## config.mk

```make
export PLATFORM = asap7
export DESIGN_NAME = operand_wait_buffer
export DESIGN_NICKNAME = d
export VERILOG_FILES = /design/src/rtl/core_pkg.sv /design/src/rtl/fwd_match.sv /design/src/rtl/operand_wait_buffer.sv
export SDC_FILE = /design/constraint.sdc
export NUM_CORES = 2
export LEC_CHECK = 0
export BUFFER_PORTS_ARGS = -buffer_cell BUFx4_ASAP7_75t_R
export CAP_MARGIN = 20
export CORE_MARGIN = 1
export CORE_UTILIZATION = 44
export CORNER = BC
export CTS_CLUSTER_DIAMETER = 40
export CTS_CLUSTER_SIZE = 10
export DETAILED_ROUTE_END_ITERATION = 7
export PLACE_DENSITY = 0.73
export SLEW_MARGIN = 25
export SYNTH_ARGS = -nofsm -noshare
export SYNTH_HDL_FRONTEND = slang
export SYNTH_HIERARCHICAL = 1
export SYNTH_MINIMUM_KEEP_SIZE = 0
export SYNTH_SLANG_ARGS = --single-unit
export TNS_END_PERCENT = 1
```

## constraint.sdc

```tcl
# times in ps, capacitances in fF
create_clock -name clk -period 590 [get_ports clk]
set_input_delay 88.5 -clock clk [delete_from_list [all_inputs] [get_ports clk]]
set_output_delay 88.5 -clock clk [all_outputs]
set_load 1 [all_outputs]
```

## src/rtl/core_pkg.sv

```systemverilog
// core_pkg: shared tag layout, operand and forwarding bundle types for operand capture
package core_pkg;
  localparam int XLEN = 32;
  localparam int TAG_W = 6;
  localparam logic [TAG_W-1:0] ZERO_TAG = '0;
  typedef struct packed {
    logic       fp;
    logic [4:0] addr;
  } tag_t;
  typedef struct packed {
    logic            rdy;
    tag_t            tag;
    logic [XLEN-1:0] val;
  } operand_t;
  typedef struct packed {
    logic            valid;
    tag_t            tag;
    logic [XLEN-1:0] data;
  } fwd_t;
  function automatic logic is_x0(logic [TAG_W-1:0] t);
    return t == ZERO_TAG;
  endfunction
endpackage

```

## src/rtl/fwd_match.sv

```systemverilog
// fwd_match: finds the lowest-index forwarding port broadcasting a given operand tag
module fwd_match #(
  parameter int NUM_FWD = 2,
  parameter int XLEN    = 32
) (
  input  logic [core_pkg::TAG_W-1:0]         tag_i,
  input  logic [NUM_FWD-1:0]                 fwd_valid_i,
  input  logic [NUM_FWD*core_pkg::TAG_W-1:0] fwd_tag_i,
  input  logic [NUM_FWD*XLEN-1:0]            fwd_data_i,
  output logic                               hit_o,
  output logic [XLEN-1:0]                    data_o
);
  import core_pkg::*;
  // scan from the top so the lowest matching port is the last one written; x0 never matches
  always_comb begin
    hit_o = 1'b0;
    data_o = '0;
    for (int i = NUM_FWD - 1; i >= 0; i--)
      if (fwd_valid_i[i] && fwd_tag_i[i*TAG_W +: TAG_W] == tag_i && !is_x0(tag_i)) begin
        hit_o = 1'b1;
        data_o = fwd_data_i[i*XLEN +: XLEN];
      end
  end
endmodule

```

## src/rtl/operand_wait_buffer.sv

```systemverilog
// operand_wait_buffer: in-order FIFO that holds instructions until both operands arrive
module operand_wait_buffer #(
  parameter int DEPTH     = 4,
  parameter int NUM_FWD   = 2,
  parameter int PAYLOAD_W = 46,
  parameter int XLEN      = core_pkg::XLEN
) (
  input  logic                               clk,
  input  logic                               rst_n,
  input  logic                               flush,
  input  logic                               in_valid,
  output logic                               in_ready,
  input  logic [4:0]                         in_rd,
  input  logic [core_pkg::TAG_W-1:0]         in_rs1_tag,
  input  logic [XLEN-1:0]                    in_rs1_val,
  input  logic                               in_rs1_rdy,
  input  logic [core_pkg::TAG_W-1:0]         in_rs2_tag,
  input  logic [XLEN-1:0]                    in_rs2_val,
  input  logic                               in_rs2_rdy,
  input  logic [PAYLOAD_W-1:0]               in_payload,
  input  logic [NUM_FWD-1:0]                 fwd_valid,
  input  logic [NUM_FWD*core_pkg::TAG_W-1:0] fwd_tag,
  input  logic [NUM_FWD*XLEN-1:0]            fwd_data,
  output logic                               out_valid,
  input  logic                               out_ready,
  output logic [PAYLOAD_W+2*XLEN+4:0]        out_inst,
  output logic [$clog2(DEPTH+1)-1:0]         count
);
  import core_pkg::*;
  localparam int PW = $clog2(DEPTH);
  localparam int CW = $clog2(DEPTH+1);
  logic [DEPTH-1:0]     vld_q, rdy1_q, rdy2_q, hit1, hit2;
  logic [TAG_W-1:0]     tag1_q [DEPTH];
  logic [TAG_W-1:0]     tag2_q [DEPTH];
  logic [XLEN-1:0]      val1_q [DEPTH];
  logic [XLEN-1:0]      val2_q [DEPTH];
  logic [XLEN-1:0]      wdat1 [DEPTH];
  logic [XLEN-1:0]      wdat2 [DEPTH];
  logic [4:0]           rd_q [DEPTH];
  logic [PAYLOAD_W-1:0] pay_q [DEPTH];
  logic [PW-1:0]        head_q, head_d, tail_q, tail_d;
  logic [CW-1:0]        count_q, count_d;
  logic                 in_hit1, in_hit2, new_rdy1, new_rdy2, enq, deq;
  logic [XLEN-1:0]      in_dat1, in_dat2, new1, new2;
  for (genvar e = 0; e < DEPTH; e++) begin : g_wake
    fwd_match #(.NUM_FWD(NUM_FWD), .XLEN(XLEN)) u_m1 (.tag_i(tag1_q[e]), .fwd_valid_i(fwd_valid),
      .fwd_tag_i(fwd_tag), .fwd_data_i(fwd_data), .hit_o(hit1[e]), .data_o(wdat1[e]));
    fwd_match #(.NUM_FWD(NUM_FWD), .XLEN(XLEN)) u_m2 (.tag_i(tag2_q[e]), .fwd_valid_i(fwd_valid),
      .fwd_tag_i(fwd_tag), .fwd_data_i(fwd_data), .hit_o(hit2[e]), .data_o(wdat2[e]));
  end
  fwd_match #(.NUM_FWD(NUM_FWD), .XLEN(XLEN)) u_in1 (.tag_i(in_rs1_tag), .fwd_valid_i(fwd_valid),
    .fwd_tag_i(fwd_tag), .fwd_data_i(fwd_data), .hit_o(in_hit1), .data_o(in_dat1));
  fwd_match #(.NUM_FWD(NUM_FWD), .XLEN(XLEN)) u_in2 (.tag_i(in_rs2_tag), .fwd_valid_i(fwd_valid),
    .fwd_tag_i(fwd_tag), .fwd_data_i(fwd_data), .hit_o(in_hit2), .data_o(in_dat2));
  assign in_ready  = (count_q < CW'(DEPTH)) && !flush;
  assign out_valid = vld_q[head_q] && rdy1_q[head_q] && rdy2_q[head_q];
  assign out_inst  = {pay_q[head_q], val2_q[head_q], val1_q[head_q], rd_q[head_q]};
  assign count     = count_q;
  assign enq       = in_valid && in_ready;
  assign deq       = out_valid && out_ready;
  // pointer/count next state and incoming operand resolution (x0, then given, then same-cycle forward)
  always_comb begin
    head_d = flush ? '0 : head_q + PW'(deq);
    tail_d = flush ? '0 : tail_q + PW'(enq);
    count_d = flush ? '0 : count_q + CW'(enq) - CW'(deq);
    new_rdy1 = is_x0(in_rs1_tag) || in_rs1_rdy || in_hit1;
    new_rdy2 = is_x0(in_rs2_tag) || in_rs2_rdy || in_hit2;
    new1 = is_x0(in_rs1_tag) ? '0 : in_rs1_rdy ? in_rs1_val : in_hit1 ? in_dat1 : '0;
    new2 = is_x0(in_rs2_tag) ? '0 : in_rs2_rdy ? in_rs2_val : in_hit2 ? in_dat2 : '0;
  end
  // pointer and occupancy registers
  always_ff @(posedge clk or negedge rst_n) begin
    if (!rst_n) begin
      head_q <= '0;
      tail_q <= '0;
      count_q <= '0;
    end else begin
      head_q <= head_d;
      tail_q <= tail_d;
      count_q <= count_d;
    end
  end
  // entry storage: flush clears, otherwise wakeup pending operands, retire head, write tail
  always_ff @(posedge clk or negedge rst_n) begin
    if (!rst_n) begin
      vld_q <= '0;
      rdy1_q <= '0;
      rdy2_q <= '0;
      for (int e = 0; e < DEPTH; e++) begin
        tag1_q[e] <= '0;
        tag2_q[e] <= '0;
        val1_q[e] <= '0;
        val2_q[e] <= '0;
        rd_q[e] <= '0;
        pay_q[e] <= '0;
      end
    end else if (flush) begin
      vld_q <= '0;
    end else begin
      for (int e = 0; e < DEPTH; e++) begin
        if (vld_q[e] && !rdy1_q[e] && hit1[e]) begin
          rdy1_q[e] <= 1'b1;
          val1_q[e] <= wdat1[e];
        end
        if (vld_q[e] && !rdy2_q[e] && hit2[e]) begin
          rdy2_q[e] <= 1'b1;
          val2_q[e] <= wdat2[e];
        end
      end
      if (deq) vld_q[head_q] <= 1'b0;
      if (enq) begin
        vld_q[tail_q] <= 1'b1;
        rdy1_q[tail_q] <= new_rdy1;
        rdy2_q[tail_q] <= new_rdy2;
        tag1_q[tail_q] <= in_rs1_tag;
        tag2_q[tail_q] <= in_rs2_tag;
        val1_q[tail_q] <= new1;
        val2_q[tail_q] <= new2;
        rd_q[tail_q] <= in_rd;
        pay_q[tail_q] <= in_payload;
      end
    end
  end
endmodule

```

Word level (Yosys, flattened, before mapping)
Cells that the tools add are included.
Word-level totals
  input bits: 212
  word-level logic and storage cells: 293
  register bits after elaboration: 527
Cells by class
  multiplexer cells: 127
  bitwise logic cells: 6
  $add $sub $neg: 4
  reduce and logical (&&, ||, !) cells: 98
  equality and inequality tests: 20
  magnitude comparators: 8
Operators with widths (count)
  2-to-1 mux 32 bit: 47
  bitwise mux 128 bit: 2
  2-to-1 mux 128 bit: 2
  bitwise mux 184 bit: 1
  2-to-1 mux 46 bit: 3
  binary-select mux 32 bit (select 2 bit): 2
  equality test 6 bit: 20
  binary-select mux 46 bit (select 2 bit): 1
  demux 46 bit (select 2 bit): 1
  demux 32 bit (select 2 bit): 1
  logical AND 1 bit: 64
  zero test 6 bit: 10
  bitwise mux 24 bit: 2
  2-to-1 mux 1 bit: 41
  2-to-1 mux 4 bit: 6
  bitwise mux 20 bit: 1
  zero test 1 bit: 19
  2-to-1 mux 5 bit: 3
  demux 6 bit (select 2 bit): 1
  binary-select mux 5 bit (select 2 bit): 1
  demux 5 bit (select 2 bit): 1
  bitwise mux 4 bit: 2
  binary-select mux 1 bit (select 2 bit): 3
  >= comparator 3 bit, second input constant: 2
  18 further kinds: 27

Logic depth before layout (Yosys ltp)
  depth in word-level cells: 11
  gate-level depth with buffers: 12
  gate-level depth less buffers: 9

Hierarchy
Netlist, hierarchy kept.
By module, submodules not included
  operand_wait_buffer: area each 438.202 sq um, cells each 3122, instances 1, seq. area each 199.775 sq um
  fwd_match: area each 7.800 sq um, cells each 63, instances 10, seq. area each 0.000 sq um

Least setup slack after synthesis
OpenSTA, ideal clock, no wires.
  kind: input -> register
  from: input fwd_tag[0] (netlist name)
  to: register val2_q[38] (netlist name)
  slack: 276.6 ps
  arrival time: 298.2 ps
  cell stages on the path: 11
  path buffers: 3
  path through: XNOR2x2 -> AND4x1 -> AND3x4 -> BUFx6f -> OR2x2 -> AND3x1 -> BUFx3 -> BUFx2 -> NAND2x1 -> OA211x2 -> AOI21x1
On the way
  word-level cells in the longest chain between the ends: 9
  elaborated cells between the ends (all ways): 18
  those cells by class: 2 x eq/ne; 11 x mux; 5 x reduce/logical
RTL lines
  from (decl): RTL line operand_wait_buffer.sv:22  | input logic [NUM_FWD*core_pkg::TAG_W-1:0] fwd_tag,
  equality test 6 bit *: RTL line fwd_match.sv:19  | if (fwd_valid_i[i] && fwd_tag_i[i*TAG_W +: TAG_W] == tag_i && !is_x0(tag_i)) begin
  logical AND 1 bit * (2 in series): RTL line fwd_match.sv:19
  2-to-1 mux 1 bit *: RTL line fwd_match.sv:19
  via hit2[2]: RTL line operand_wait_buffer.sv:32  | logic [DEPTH-1:0] vld_q, rdy1_q, rdy2_q, hit1, hit2;
  logical AND 1 bit *: RTL line operand_wait_buffer.sv:105  | if (vld_q[e] && !rdy2_q[e] && hit2[e]) begin
  2-to-1 mux 32 bit *: RTL line operand_wait_buffer.sv:105
  2-to-1 mux 32 bit *: RTL line operand_wait_buffer.sv:97  | end else if (flush) begin
  bitwise mux 128 bit: RTL line operand_wait_buffer.sv:118  | val2_q[tail_q] <= new2;
  2-to-1 mux 128 bit *: RTL line operand_wait_buffer.sv:111  | if (enq) begin
  to (signal, indexed assignment): RTL line operand_wait_buffer.sv:107  | val2_q[e] <= wdat2[e];
  to (signal, indexed assignment): RTL line operand_wait_buffer.sv:118
  to (decl): RTL line operand_wait_buffer.sv:36  | logic [XLEN-1:0] val2_q [DEPTH];
Mark *: on every way through the listed nets, which the timed path passes. The rest lies on a longest branch. The select of a mux whose other input is x is not followed.
A chain may end at the register's enable or synchronous reset.

Worst setup path in the final report
  from: register head_q[1]
  to: output out_inst[0]
On the way
  word-level cells in the longest chain between the ends: 4
RTL lines
  from (decl): RTL line operand_wait_buffer.sv:41  | logic [PW-1:0] head_q, head_d, tail_q, tail_d;
  from (signal assigned): RTL line operand_wait_buffer.sv:74  | head_q <= '0;
  from (signal assigned): RTL line operand_wait_buffer.sv:78  | head_q <= head_d;
  NOT 2 -> 3 bit (not written as such): RTL line operand_wait_buffer.sv:57  | assign out_inst = {pay_q[head_q], val2_q[head_q], val1_q[head_q], rd_q[head_q]};
  binary-select mux 5 bit (select 2 bit): RTL line operand_wait_buffer.sv:57
  2-to-1 mux 5 bit (not written as such) (2 in series): RTL line operand_wait_buffer.sv:57
  to (decl): RTL line operand_wait_buffer.sv:26  | output logic [PAYLOAD_W+2*XLEN+4:0] out_inst,
No other way between the ends. The select of a mux whose other input is x is not followed.

==> summary.md <==
| Metric | Value |
|---|---|
| Status | `completed` |
| Core ar. | `0.00116 sq mm` |
| Hold Crit Class | `in2async` |
| Sink Count | `527` |
| H-tree levels | `2` |
| Syn avg cell area | `0.138 sq um` |
| Min cycle time layout | `464 ps` |
| Crit path max fanout | `106` |
| Area Overhead vs Synth | `11.9%` |
| 1st-iter DRT viols | `1,582` |
| GP Congestion | `0.599` |
| Crit path launch type | `flip-flop` |
| Final hold viol count | `0` |
| CTS tree | `done` |
| R2R depth | `10` |
| Largest cells by area after synthesis | `DFFASRHQNx1 39%, OA211x2 8.2%, NAND2x1 7.5%` |
| Normalized max-slew margin | `18.4%` |
| DR WL/cell | `3.54 um` |
| Max Cap Viol | `0` |
| Power Dens Cells | `11,100 mW/mm^2` |
| Post-route ant nets | `0` |
| Synth top area share | `38.7%` |
| Final Core Density | `49.7%` |
| Leak | `0.323 uW` |
| Synth unique cells | `34` |
| Vias/cell | `9.30` |
| Hold WS | `8.58 ps` |
| Post-cts resize count | `0` |
| Drt pass-1 iters | `4` |
| Final wirelength | `16,500 um` |
| Fraction of layout cells with a size suffix above 1 | `25.1%` |
| Clock buffer depth | `3` |
| Setup violations, final | `0` |
| WP data arrival | `375 ps` |
| DIE WIDTH | `36.3 um` |
| Largest net degree at the start of global routing | `119` |
| DIE HEIGHT | `36.3 um` |
| Post-synthesis sequential area ratio | `38.7%` |
| Peak supply drop | `0.00433 V` |
| Port buffer count | `331` |
| Starting Density | `44.4%` |
| Worst-skew pair later-pin latency | `84 ps` |
| Filler cells | `6,020` |
| Clk_skew | `10.2 ps` |
| FF-to-FF End | `val1_q[28]` |
| FP Rows | `126` |
| Register area | `200 sq um` |
| Yosys top cell by area | `DFFASRHQNx1` |
| Post-synthesis register bit count | `527` |
| Die ar. | `0.00131 sq mm` |
| Vias in the first global route | `37,800` |
| Pins Over Slew Limit | `0` |
| Critical Path Sink Type | `output port` |
| Worst r2r src | `tag1_q[1]` |
| Fin nets | `4,563` |
| Worst-path clk slew | `9 ps` |
| Residual DRC | `0` |
| Max Clk Rate | `2160 MHz` |
| FF-to-FF setup slack | `198 ps` |
| Cell area after synthesis | `516 sq um` |
| Vias | `43,400` |
| RSZ-0062 raised after global routing | `false` |
| Syn Inst Count | `3,752` |
| Synth Warn # | `42` |
| Remaining global-route overflow | `0` |
| I/O Pins | `332` |
| Hold buffer count at cts | `0` |
| First-pass GRT wire length | `23,600 um` |
| Worst Setup Path Type | `reg2out` |
| CTS root buffer | `BUFx8` |
| Post-DP HPWL | `10,100 um` |
| Power Total | `6440 uW` |
| Area taken by multi-input logic gates | `273 sq um` |
| ANT cells | `0` |
| Post-CTS Setup Bufs | `0` |
| Sum Neg Setup Slack | `0 ps` |
| Total GRT Usage | `14.6%` |
| Final period utilization | `78.6%` |
| Measured slew at the worst slew-check pin | `261 ps` |
| WP data required | `501 ps` |
| CTS buffer count | `58` |
## per-layer routing
metal	part of all wire [%]	wire length, um	track usage, %
M7	0.030	5	0
M6	0.19	31	0.0520
M5	4.7	772	3.99
M4	19	3090	6.42
M3	46	7680	28.7
M2	30	4950	32.8
## sequential cells by signal, summed over array words and instances, names as in the netlist
name	count
count	3
head_q	2
pay_q	184
rd_q	20
rdy1_q	4
rdy2_q	4
tag1_q	24
tag2_q	24
tail_q	2
val1_q	128
val2_q	128
vld_q	4
## layout make-up
cell class              instances  share of cell area (%)
clock buffers                  60                    3.19
clock inverters                 2                   0.101
inverters                     236                    1.81
multi-input cells            2612                    47.3
flip-flops and latches        527                    34.6
well taps                     316                    1.60
tie cells                     527                    3.99
repair buffers                388                    7.41
## worst max-delay path: stages, from the launching register on
cell	delay, ps
DFFASRHQNx1	74
BUFx6f	42
OA211x2	62
AO21x1	17
BUFx4	20
## Yosys cell counts, drive strengths merged
master and instances:
AND2 13, AND3 202, AND4 22, AO21 433, AO211 2, AO22 62
AO221 9, AO32 320, AOI21 250, BUF 376, DFFASRHQN 527, FA 1
INV 236, NAND2 442, NOR2 166, OA21 22, OA211 364, OA22 1
OAI21 65, OR2 76, OR3 16, OR4 23, TIEHI 1, XNOR2 123
## logic make-up after synthesis
family                     share of synthesized area (%)
AOI/OAI and AO/OA                                   32.3
xor gates and xnor gates                            3.82
adders and majority gates                         0.0395
buffers and inverters                               8.46
DFF                                                 38.7
other                                            0.00847
and+or+nand+nor                                     16.7
## layout by cell type (no fill, tap or decap), types with 63 or more instances in the layout
| cell type | instances |
|---|---|
| DFFASRHQNx1 | 527 |
| TIEHIx1 | 527 |
| NAND2x1 | 438 |
| AO21x1 | 433 |
| OA211x2 | 364 |
| BUFx4 | 330 |
| AO32x1 | 320 |
| AOI21x1 | 250 |
| INVx1 | 231 |
| AND3x1 | 174 |
| NOR2x1 | 166 |
| XNOR2x2 | 123 |
| OR2x2 | 76 |
| OAI21x1 | 65 |
| BUFx16f | 63 |
## worst max-delay path by stage
stage,startpoint,end,slack (ps),cells after the start
floorplan,fwd_tag[0],val2_q[38],277,11
global route,head_q[0],out_inst[67],130,5
CTS,head_q[1],out_inst[23],136,6
global placement,fwd_tag[7],val1_q[28],164,10
detailed placement,fwd_tag[7],val1_q[26],160,10
finish,head_q[1],out_inst[0],126,4
## per-stage QoR
step,setup slack [ps],instances,area (sq um)
3_3_place_gp,164,4595,555
6_report,126,4668,577
5_1_grt,130,4668,577
4_1_cts,136,4659,575
2_1_floorplan,277,4278,539
3_5_place_dp,160,4597,556
## where the power goes
part / internal (uW) / total, uW / leakage (uW) / switching, uW
clock network: 903 / 1480 / 0.0190 / 580
logic: 1450 / 2540 / 0.242 / 1090
registers: 2060 / 2410 / 0.0624 / 354
total: 4410 / 6440 / 0.323 / 2020
Power figures use the tool's default switching activity.
